==> src/rtl/hd44780_bus_reader.sv <==
// HD44780 read-side bus master: one timed RW=1 cycle per request on a 4- or 8-bit bus,
// returning the sampled byte with a single-cycle done pulse.
module hd44780_bus_reader #(
   parameter int unsigned BUS4      = 1,
   parameter int unsigned SETUP_CYC = 2,
   parameter int unsigned EHIGH_CYC = 12,
   parameter int unsigned ELOW_CYC  = 12
) (
   input  logic       clk,
   input  logic       rst,
   input  logic       req,
   input  logic       rs_sel,
   output logic       busy,
   output logic       done,
   output logic [7:0] rdata,
   output logic       lcd_rs,
   output logic       lcd_rw,
   output logic       lcd_e,
   output logic       lcd_db_oe,
   input  logic [7:0] lcd_db_in
);

   localparam int unsigned MAX_AB  = (SETUP_CYC > EHIGH_CYC) ? SETUP_CYC : EHIGH_CYC;
   localparam int unsigned MAX_CYC = (MAX_AB > ELOW_CYC) ? MAX_AB : ELOW_CYC;
   localparam int unsigned CNT_W   = $clog2(MAX_CYC + 1);

   typedef enum logic [2:0] {
      ST_IDLE,
      ST_SETUP,
      ST_EHIGH,
      ST_ELOW,
      ST_DONE
   } state_t;

   state_t             state_q, state_d;
   logic [CNT_W-1:0]   cnt_q, cnt_d;
   logic               second_q, second_d;
   logic               rs_q, rs_d;
   logic [7:0]         samp_q, samp_d;
   logic [7:0]         rdata_q, rdata_d;
   logic               busy_q, busy_d;
   logic               done_q, done_d;
   logic               lcd_rs_q, lcd_rs_d;
   logic               lcd_rw_q, lcd_rw_d;
   logic               lcd_e_q, lcd_e_d;
   logic               active_d;

   // Low data lines are only consumed in 8-bit mode.
   logic unused_db;
   assign unused_db = ^lcd_db_in[3:0];

   // Next-state, timing counter, nibble assembly; outputs are pre-decoded from state_d
   always_comb begin
      state_d  = state_q;
      cnt_d    = cnt_q;
      second_d = second_q;
      rs_d     = rs_q;
      samp_d   = samp_q;
      rdata_d  = rdata_q;

      case (state_q)
         ST_IDLE: begin
            if (req) begin
               state_d  = ST_SETUP;
               cnt_d    = CNT_W'(SETUP_CYC - 1);
               rs_d     = rs_sel;
               second_d = 1'b0;
            end
         end
         ST_SETUP: begin
            if (cnt_q == '0) begin
               state_d = ST_EHIGH;
               cnt_d   = CNT_W'(EHIGH_CYC - 1);
            end else begin
               cnt_d = cnt_q - CNT_W'(1);
            end
         end
         ST_EHIGH: begin
            if (cnt_q == '0) begin
               state_d = ST_ELOW;
               cnt_d   = CNT_W'(ELOW_CYC - 1);
               if (BUS4 == 0) begin
                  samp_d = lcd_db_in;
               end else if (second_q) begin
                  samp_d = {samp_q[7:4], lcd_db_in[7:4]};
               end else begin
                  samp_d = {lcd_db_in[7:4], samp_q[3:0]};
               end
            end else begin
               cnt_d = cnt_q - CNT_W'(1);
            end
         end
         ST_ELOW: begin
            if (cnt_q == '0) begin
               // RS/RW are still stable, so the second nibble skips SETUP
               if ((BUS4 != 0) && !second_q) begin
                  second_d = 1'b1;
                  state_d  = ST_EHIGH;
                  cnt_d    = CNT_W'(EHIGH_CYC - 1);
               end else begin
                  state_d = ST_DONE;
                  rdata_d = samp_q;
               end
            end else begin
               cnt_d = cnt_q - CNT_W'(1);
            end
         end
         ST_DONE: begin
            state_d = ST_IDLE;
         end
         default: begin
            state_d = ST_IDLE;
         end
      endcase

      active_d = (state_d == ST_SETUP) || (state_d == ST_EHIGH) || (state_d == ST_ELOW);
      busy_d   = active_d;
      lcd_rw_d = active_d;
      lcd_rs_d = active_d & rs_d;
      lcd_e_d  = (state_d == ST_EHIGH);
      done_d   = (state_d == ST_DONE);
   end

   always_ff @(posedge clk or negedge rst) begin
      if (!rst) begin
         state_q  <= ST_IDLE;
         cnt_q    <= '0;
         second_q <= 1'b0;
         rs_q     <= 1'b0;
         samp_q   <= 8'h00;
         rdata_q  <= 8'h00;
         busy_q   <= 1'b0;
         done_q   <= 1'b0;
         lcd_rs_q <= 1'b0;
         lcd_rw_q <= 1'b0;
         lcd_e_q  <= 1'b0;
      end else begin
         state_q  <= state_d;
         cnt_q    <= cnt_d;
         second_q <= second_d;
         rs_q     <= rs_d;
         samp_q   <= samp_d;
         rdata_q  <= rdata_d;
         busy_q   <= busy_d;
         done_q   <= done_d;
         lcd_rs_q <= lcd_rs_d;
         lcd_rw_q <= lcd_rw_d;
         lcd_e_q  <= lcd_e_d;
      end
   end

   assign busy      = busy_q;
   assign done      = done_q;
   assign rdata     = rdata_q;
   assign lcd_rs    = lcd_rs_q;
   assign lcd_rw    = lcd_rw_q;
   assign lcd_e     = lcd_e_q;
   assign lcd_db_oe = 1'b0;

endmodule

==> config.mk <==
export PLATFORM = ihp-sg13g2
export DESIGN_NAME = hd44780_bus_reader
export DESIGN_NICKNAME = d
export VERILOG_FILES = /design/src/rtl/hd44780_bus_reader.sv
export SDC_FILE = /design/constraint.sdc
export NUM_CORES = 1
export LEC_CHECK = 0
export BUFFER_PORTS_ARGS = -buffer_cell sg13g2_buf_2
export CAP_MARGIN = 0
export CORE_MARGIN = 25
export CORE_UTILIZATION = 53
export DETAILED_ROUTE_END_ITERATION = 16
export PLACE_DENSITY = 0.79
export SYNTH_ARGS = -nofsm -noshare
export SYNTH_HDL_FRONTEND = slang
export SYNTH_SLANG_ARGS = --single-unit
==> constraint.sdc <==
create_clock -name clk -period 1.2 [get_ports clk]
set_input_delay 0 -clock clk [delete_from_list [all_inputs] [get_ports clk]]
set_output_delay 0 -clock clk [all_outputs]
set_load 0.1 [all_outputs]
# Word-level counts from Yosys, hierarchy flattened
# Index checks and enable logic that the tools add are counted.
# word_totals
inputBits	12
register_bits	29
out_inout_bits	14
# op_classes
n_bitwise	2
eq_ne	10
add_sub_neg	1
reduce_logical	12
n_mux	16
# ops
operator	n
4-bit 2-to-1 mux	4
3-bit 2-to-1 mux	5
3-bit AND reduction	5
3-bit by 2-bit == test with 1-bit output, second input constant	4
3-bit case mux with 4 select lines	1
4-bit case mux with 3 select lines	1
3-bit by 1-bit == test with 1-bit output, second input constant	2
4-bit zero test	1
1-bit 2-to-1 mux	4
2-bit inequality test, second input constant	2
4-bit by 1-bit subtractor with 4-bit output, second input constant	1
3-bit == test, second input constant	1
3-bit zero test	1
3-bit inequality test, second input constant	1
3-bit nonzero test	1
1-bit logical OR	2
1-bit case mux with 2 select lines	1
2-bit nonzero test	1
2-bit OR reduction	1
1-bit AND	1
1-bit NOT	1

# Depth between registers and ports, before layout
# Gate-level depths: netlist of the first run.
# logic_depth
depth_word	7
ltp_mapped	6
mapped_depth_nobuf	4

# Worst setup path before layout of the first run
# Ideal clock, no wire load.
# synth_path
kind	flip-flop to flip-flop
startpoint	register, netlist name done
endpoint	register samp_q[0]
arrival_ns	1.112
required_ns	1.082
period_less_slack_ns	1.230
setup_slack_ns	-0.030
stages_incl_launch_ff	5
setup_time_ns	0.118
cell_sequence	dfrbpq_1 -> buf_4 -> nor2_1 -> nand4_1 -> mux2_1
# synth_lines
item	line_no	rtl
end signal: assignment	142	samp_q <= samp_d;
end: declaration	39	logic [7:0] samp_q, samp_d;

# Final worst setup path of the first run
# layout_path
startpoint	register state_q[1]
endpoint	register rdata_q[3] (netlist: rdata[3])
# layout_between
elab_chain_cells	2
# layout_rtl
item	line_no	rtl
start: declaration	35	state_t state_q, state_d;
start signal: assignment	138	state_q <= state_d;
3-bit by 2-bit == test with 1-bit output	61	case (state_q)
3-bit AND reduction (no source line)	n/a	
end signal: assignment	143	rdata_q <= rdata_d;
end: declaration	40	logic [7:0] rdata_q, rdata_d;
# No other way between the ends.
# A chain may end at the register's enable or synchronous reset.

==> flow_summary_export.csv, run 1 <==
group,metric,value,unit
status,status,"completed",
cts,h-tree-depth,2,
run,maxCapViolCount,0,
drt,drt_iter0_markers,97,
floorplan,initial_utilization,57.5,%
critical_path,cp_max_fo,6,
floorplan,die_h,115,um
critical_path,critical_path_class,"reg2reg",
power_and_ir_drop,power.total,3890,uW
critical_path,timing.critical_path.slowest_cell_delay,0.26,ns
logic_synthesis,syn_area,2220,sq um
cts,clk_latency,0.22,ns
floorplan,core,3860,sq um
global_route,grt_start_max_net_pins,9,
finish,diodes,0,
finish,final_layout_size_suffix_gt1_share,23.8,%
critical_path,crit_top_cell,"buf_1",
sta,slew_viol_final,0,
drt,drt-total-wl,3.77,mm
logic_synthesis,yosysSeqAreaShare,61.8,%
drt,wirelength_metal2,2.05,mm
place,port_buffers,20,
sta,slew_headroom,85.7,%
finish,syn2layout_area_growth,18.7,%
place,post-place-ws,0.0715,ns
global_route,antenna_found_initial,0,
global_route,grt.overflow.total,0,
drt,antenna_left,0,
logic_synthesis,ys_warn_count,1,
critical_path,required,1.31,ns
sta,finalHoldViolCount,0,
logic_synthesis,synth_nets,110,
floorplan,fp.dieW,115,um
sta,finalWorstSetupSlack,0.0924,ns
global_route,grt_pass1_wl,5.99,mm
global_route,grt_util_all_layers,4.38,%
critical_path,crit_chain,"buf_1 -> nand2_1 -> nor3_2 -> buf_1 -> mux2_1",
logic_synthesis,ys_ff_latch,28,
logic_synthesis,avgSynthCellArea,22.6,sq um
drt,wl_per_cell,26.4,um
sta,worst_pin_slew,0.359,ns
finish,fin_cells,143,
sta,fmax,903,MHz
power_and_ir_drop,p_leak,0.0964,uW
drt,metal4WireLength,111,um
sta,drv_fanout,0,
place,gp_congestion,0.476,
sta,period_needed,1.11,ns
logic_synthesis,ys_types,22,
place,dp_hpwl,2.95,mm
critical_path,cpMaxStageDelayCell,"dfrbpq_1",
drt,dr.pass1.iters,4,
cts,clk_pin_slew,0.08,ns
cts,ctsLongestPathBuffers,2,
global_route,grt_pass1_vias,910,
critical_path,critPathCaptureType,"flop",
floorplan,row_count,16,
finish,fillers,165,
logic_synthesis,synthSimpleGateAreaFrac,10.5,%
critical_path,cp.arrival,1.21,ns
power_and_ir_drop,ir_drop,10.7,mV
sta,finalSetupViolations,0,
sta,fin_crit_sh,92.3,%
logic_synthesis,synthCells,98,
cts,cts_sinks,28,
floorplan,tap_cells,0,
min_path,hold_path.class,"reg2reg",
power_and_ir_drop,power_density,1480,nW/um^2
logic_synthesis,synth_comb_area_leader,"multiplexers",
drt,drc,0,
logic_synthesis,synthMuxAreaShare,15.6,%
drt,wl_metal3,1.61,mm
sta,holdWs,0.302,ns
cts,cts_tree,"done",
finish,fin_nets,154,
floorplan,dieArea,13200,sq um
floorplan,num_io_pins,26,
logic_synthesis,synth_xor_area_share,0,%
drt,avgViaCountPerCell,6.02,
cts,clock_tree.root_cell,"buf_2",
cts,numCtsBuffers,5,
drt,num_vias,861,
place,dp_cells,127,
critical_path,critPathLaunchType,"flop",
sta,skew,0.0106,ns
logic_synthesis,synth_compound_gate_area_share,6.87,%
metal layers:
| layer | track usage (%) | share of wire, % | up-vias |
|---|---|---|---|
| Metal1 | - | - | 445 |
| Metal2 | 11.9 | 54 | 398 |
| Metal3 | 6.10 | 43 | 18 |
| Metal4 | 0.222 | 2.9 | 0 |
| Metal5 | 0 | 0 | - |
what timing repair did:
action,4_1_cts,5_1_grt
setup endpoints to repair,0,8
hold endpoints to repair,10,5
setup buffers,0,1
resized for setup,0,1
hold buffers,6,1
through the flow:
stage / cell area, sq um / setup TNS [ns] / utilization, %
after floorplan: 2220 / 0 / -
after global placement: 2440 / 0 / 63.3
after detailed placement: 2440 / 0 / 63.3
after CTS: 2610 / 0 / 67.6
after global routing: 2630 / -0.0408 / 68.2
final: 2630 / 0 / 68.2
cells by family after synthesis:
kind of cell / Yosys count
other: 1
AO/OA/AOI/OAI: 14
flip-flops: 28
multiplexers: 19
buffers and inverters: 12
AND/OR/NAND/NOR: 24
worst max-delay path: cells and delay by family, from the launching register on:
kind | cells | cell delay (ns)
muxes | 1 | 0.18
and+or+nand+nor | 2 | 0.26
DFF | 1 | 0.26
buffers and inverters | 2 | 0.30
final timing paths:
path	startpoint	end	slack, ns	cells after the start
max	state_q[1]$_DFF_PN0_	rdata[3]$_DFFE_PN0P_	0.09	5
max in group asynchronous	rst	samp_q[5]$_DFFE_PN0P_	0.43	4
min reg2reg	done$_DFF_PN0_	lcd_e$_DFF_PN0_	0.30	1
min	done$_DFF_PN0_	lcd_e$_DFF_PN0_	0.30	1
max reg2reg	state_q[1]$_DFF_PN0_	rdata[3]$_DFFE_PN0P_	0.09	5
min in group asynchronous	rst	lcd_rs$_DFF_PN0_	0.37	2
report_power, final:
part	switching, uW	total, uW	internal [uW]
Clock	188	300	112
Sequential	170	2020	1850
Combinational	1050	1570	520
synth_stat cells (all sizes together):
| master | n | area (sq um) |
|---|---|---|
| dfrbpq | 28 | 1370 |
| mux2 | 19 | 347 |
| buf | 7 | 79.8 |
| nor2 | 7 | 50.8 |
| o21ai | 6 | 54.4 |
| inv | 5 | 27.2 |
| nand2 | 5 | 39.9 |
| a21o | 4 | 50.8 |
| nor3 | 3 | 34.5 |
| a21oi | 2 | 18.1 |
| a221oi | 2 | 29.0 |
| and2 | 2 | 18.1 |
| and3 | 2 | 25.4 |
| nand4 | 2 | 21.8 |
| nor4 | 1 | 21.8 |
| or2 | 1 | 9.07 |
| or3 | 1 | 12.7 |
| tielo | 1 | 7.26 |
registers in the layout, summed over array words and instances (netlist names):
name and flops:
second_q 1, rdata 8, lcd_rw 1, cnt_q 4, rs_q 1, done 1
state_q 2, samp_q 8, lcd_rs 1, lcd_e 1
cell type report:
class	instances	area [sq um]	share of cell area [%]
sequential	28	1370	52.1
multi-input combinational	57	733	27.8
timing repair buffer	44	426	16.2
inverter	5	27.2	1.03
clock buffer	8	67.1	2.55
tie	1	7.26	0.275
cell usage in the layout (no fill, tap or decap):
| master | synthesis | layout |
|---|---|---|
| nor2_1 | 7 | 7 |
| and2_1 | 2 | 2 |
| mux2_2 | 1 | 1 |
| and3_1 | 2 | 2 |
| nor3_2 | 1 | 1 |
| nand2_2 | 1 | 1 |
| buf_2 | 0 | 29 |
| tielo | 1 | 1 |
| dfrbpq_2 | 0 | 1 |
| a21oi_1 | 2 | 2 |
| nand2_1 | 4 | 4 |
| nor4_2 | 1 | 1 |
| nor3_1 | 2 | 2 |
| dfrbpq_1 | 28 | 27 |
| buf_1 | 3 | 16 |
| dlygate4sd3_1 | 0 | 7 |
| mux2_1 | 18 | 18 |
| a21o_1 | 4 | 4 |
| or2_1 | 1 | 1 |
| a221oi_1 | 2 | 2 |
| inv_1 | 5 | 5 |
| or3_1 | 1 | 1 |
| o21ai_1 | 6 | 6 |
| nand4_1 | 2 | 2 |
(Power assumes the default switching activity.)
==> inputs of run 2 (changes only) <==
==> config.mk (replaced) <==
export PLATFORM = ihp-sg13g2
export DESIGN_NAME = hd44780_bus_reader
export DESIGN_NICKNAME = d
export VERILOG_FILES = /design/src/rtl/hd44780_bus_reader.sv
export SDC_FILE = /design/constraint.sdc
export NUM_CORES = 1
export LEC_CHECK = 0
export CAP_MARGIN = 0
export CORE_AREA = 25 25 88 91
export DETAILED_ROUTE_END_ITERATION = 16
export DIE_AREA = 0 0 113 116
export DONT_BUFFER_PORTS = 1
export PLACE_DENSITY = 0.77
export SYNTH_ARGS = -nofsm -noshare
export SYNTH_HDL_FRONTEND = slang
export SYNTH_SLANG_ARGS = --single-unit
==> run 2 against run 1 <==
Register-to-register slack got worse by 0.03 ns. Combinational power fell by 12%. First-iteration DRC count fell by 24%. Worst hold slack got worse by 0.27 ns. Highest routed layer unchanged.
==> flow_summary_export.csv, run 2 (same netlist as run 1, synthesis figures left out) <==
group,metric,value,unit
status,status,"completed",
sta,finalHoldViolCount,0,
sta,fin_crit_sh,94.8,%
floorplan,tap_cells,0,
drt,wl_per_cell,27.2,um
sta,period_needed,1.14,ns
finish,syn2layout_area_growth,13.5,%
drt,num_vias,822,
cts,clk_latency,0.21,ns
cts,cts_sinks,28,
finish,final_common_cell,"dfrbpq_1",
cts,clock_tree.root_cell,"buf_2",
global_route,grt.overflow.total,0,
floorplan,initial_utilization,55.3,%
cts,ctsLongestPathBuffers,2,
finish,design_area,2520,sq um
sta,grt_setup_unrepaired,"false",
critical_path,required,1.29,ns
sta,finalSetupViolations,0,
finish,diodes,0,
drt,drc,0,
finish,fillers,194,
finish,final_layout_size_suffix_gt1_share,10.6,%
floorplan,row_count,17,
drt,antenna_left,0,
critical_path,critPathLaunchType,"flop",
run,maxCapViolCount,0,
place,dp_hpwl,2.51,mm
sta,finalWorstSetupSlack,0.0626,ns
sta,drv_fanout,0,
global_route,grt_pass1_vias,813,
cts,numCtsBuffers,5,
min_path,hold_path.class,"in2reg",
critical_path,timing.critical_path.slowest_cell_delay,0.24,ns
place,post-place-ws,0.000310,ns
floorplan,core,4010,sq um
critical_path,crit_chain,"nor4_2 -> buf_2 -> nand4_1 -> buf_2 -> mux2_1",
drt,dr.pass1.iters,6,
power_and_ir_drop,p_leak,0.109,uW
floorplan,dieArea,13100,sq um
floorplan,fp.dieW,113,um
global_route,grt_pass1_wl,5.49,mm
sta,tns,0,ns
critical_path,critPathCaptureType,"flop",
finish,final_cell_mix,"dfrbpq_1, buf_1, mux2_1",
min_path,hold_depth,3,
sta,slew_headroom,82.8,%
cts,clk_pin_slew,0.08,ns
sta,skew,0.00973,ns
place,gp_congestion,0.507,
critical_path,reg2reg_depth,5,
floorplan,num_io_pins,26,
global_route,grt_start_max_net_pins,29,
critical_path,crit_top_cell,"buf_2",
global_route,antenna_found_initial,0,
critical_path,cpMaxStageDelayCell,"dfrbpq_1",
critical_path,critical_path_class,"reg2reg",
sta,worst_pin_slew,0.431,ns
critical_path,cp.arrival,1.23,ns
cts,h-tree-depth,2,
power_and_ir_drop,power_density,1510,nW/um^2
power_and_ir_drop,ir_drop,9.77,mV
place,placed_cell_area,2280,sq um
critical_path,worst-path-buf-inv,2,
drt,drt-total-wl,3.59,mm
drt,avgViaCountPerCell,6.23,
drt,drt_iter0_markers,74,
critical_path,cp_top_family,"simple AND/OR/NAND/NOR gates",
place,port_buffers,0,
sta,fmax,879,MHz
sta,slew_viol_final,0,
floorplan,die_h,116,um
global_route,grt_util_all_layers,3.84,%
cts,cts_tree,"done",
critical_path,cp_max_fo,8,
critical_path,cp.depth,5,
finish,final_util,62.8,%
finish,fin_nets,143,
[run 2: cell types whose count changed in the layout (fill, tap and decap cells not counted)]
cell | previous run | this run
buf_1 | 16 | 25
buf_2 | 29 | 9
[run 2: power breakdown]
part | switching (uW) | internal (uW) | total [uW]
Sequential | 270 | 1850 | 2120
Clock | 182 | 112 | 294
Combinational | 920 | 456 | 1380
[run 2: final cells by class]
class / instances / area, sq um / area share [%]
Sequential cell: 28 / 1370 / 54.5
Tie cell: 1 / 7.26 / 0.288
Clock buffer: 8 / 67.1 / 2.67
Multi-Input combinational cell: 57 / 733 / 29.1
Timing Repair Buffer: 33 / 310 / 12.3
Inverter: 5 / 27.2 / 1.08
[run 2: path summary, 6_finish.rpt]
path / slack, ns / startpoint / endpoint
max: 0.06 / cnt_q[0]$_DFFE_PN0P_ / samp_q[4]$_DFFE_PN0P_
min: 0.03 / req / rs_q$_DFF_PN0_
max reg2reg: 0.06 / cnt_q[0]$_DFFE_PN0P_ / samp_q[4]$_DFFE_PN0P_
min reg2reg: 0.33 / rdata[3]$_DFFE_PN0P_ / rdata[3]$_DFFE_PN0P_
max in group asynchronous: 0.27 / rst / rdata[6]$_DFFE_PN0P_
min in group asynchronous: 0.39 / rst / samp_q[1]$_DFFE_PN0P_
[run 2: repair_timing]
item,4_1_cts,5_1_grt
endpoints found under the hold margin,39,0
endpoints found under the setup margin,4,1
pin swaps,1,0
setup buffers,2,0
hold buffers,7,0
gates resized for setup,1,1
[run 2: stage by stage]
step	hold slack (ns)	instances	power, uW
after floorplan	0.0970	98	3260
after global placement	0.115	110	3420
after detailed placement	0.115	110	3470
after CTS	0.00518	127	3800
after global routing	0.0135	132	3960
final	0.0284	132	3790
[run 2: per-layer routing]
| metal | vias up | part of all wire, % | wire (um) | global-route usage [%] |
|---|---|---|---|---|
| Metal3 | 20 | 41 | 1460 | 5.29 |
| Metal2 | 376 | 56 | 2000 | 10.6 |
| Metal5 | - | 0 | 0 | 0 |
| Metal4 | 0 | 3.6 | 129 | 0 |
| Metal1 | 426 | - | - | - |
[run 2: tightest hold or removal path: stages]
cell and delay (ns):
inv_1 0.03, nor2_1 0.05, mux2_1 0.13
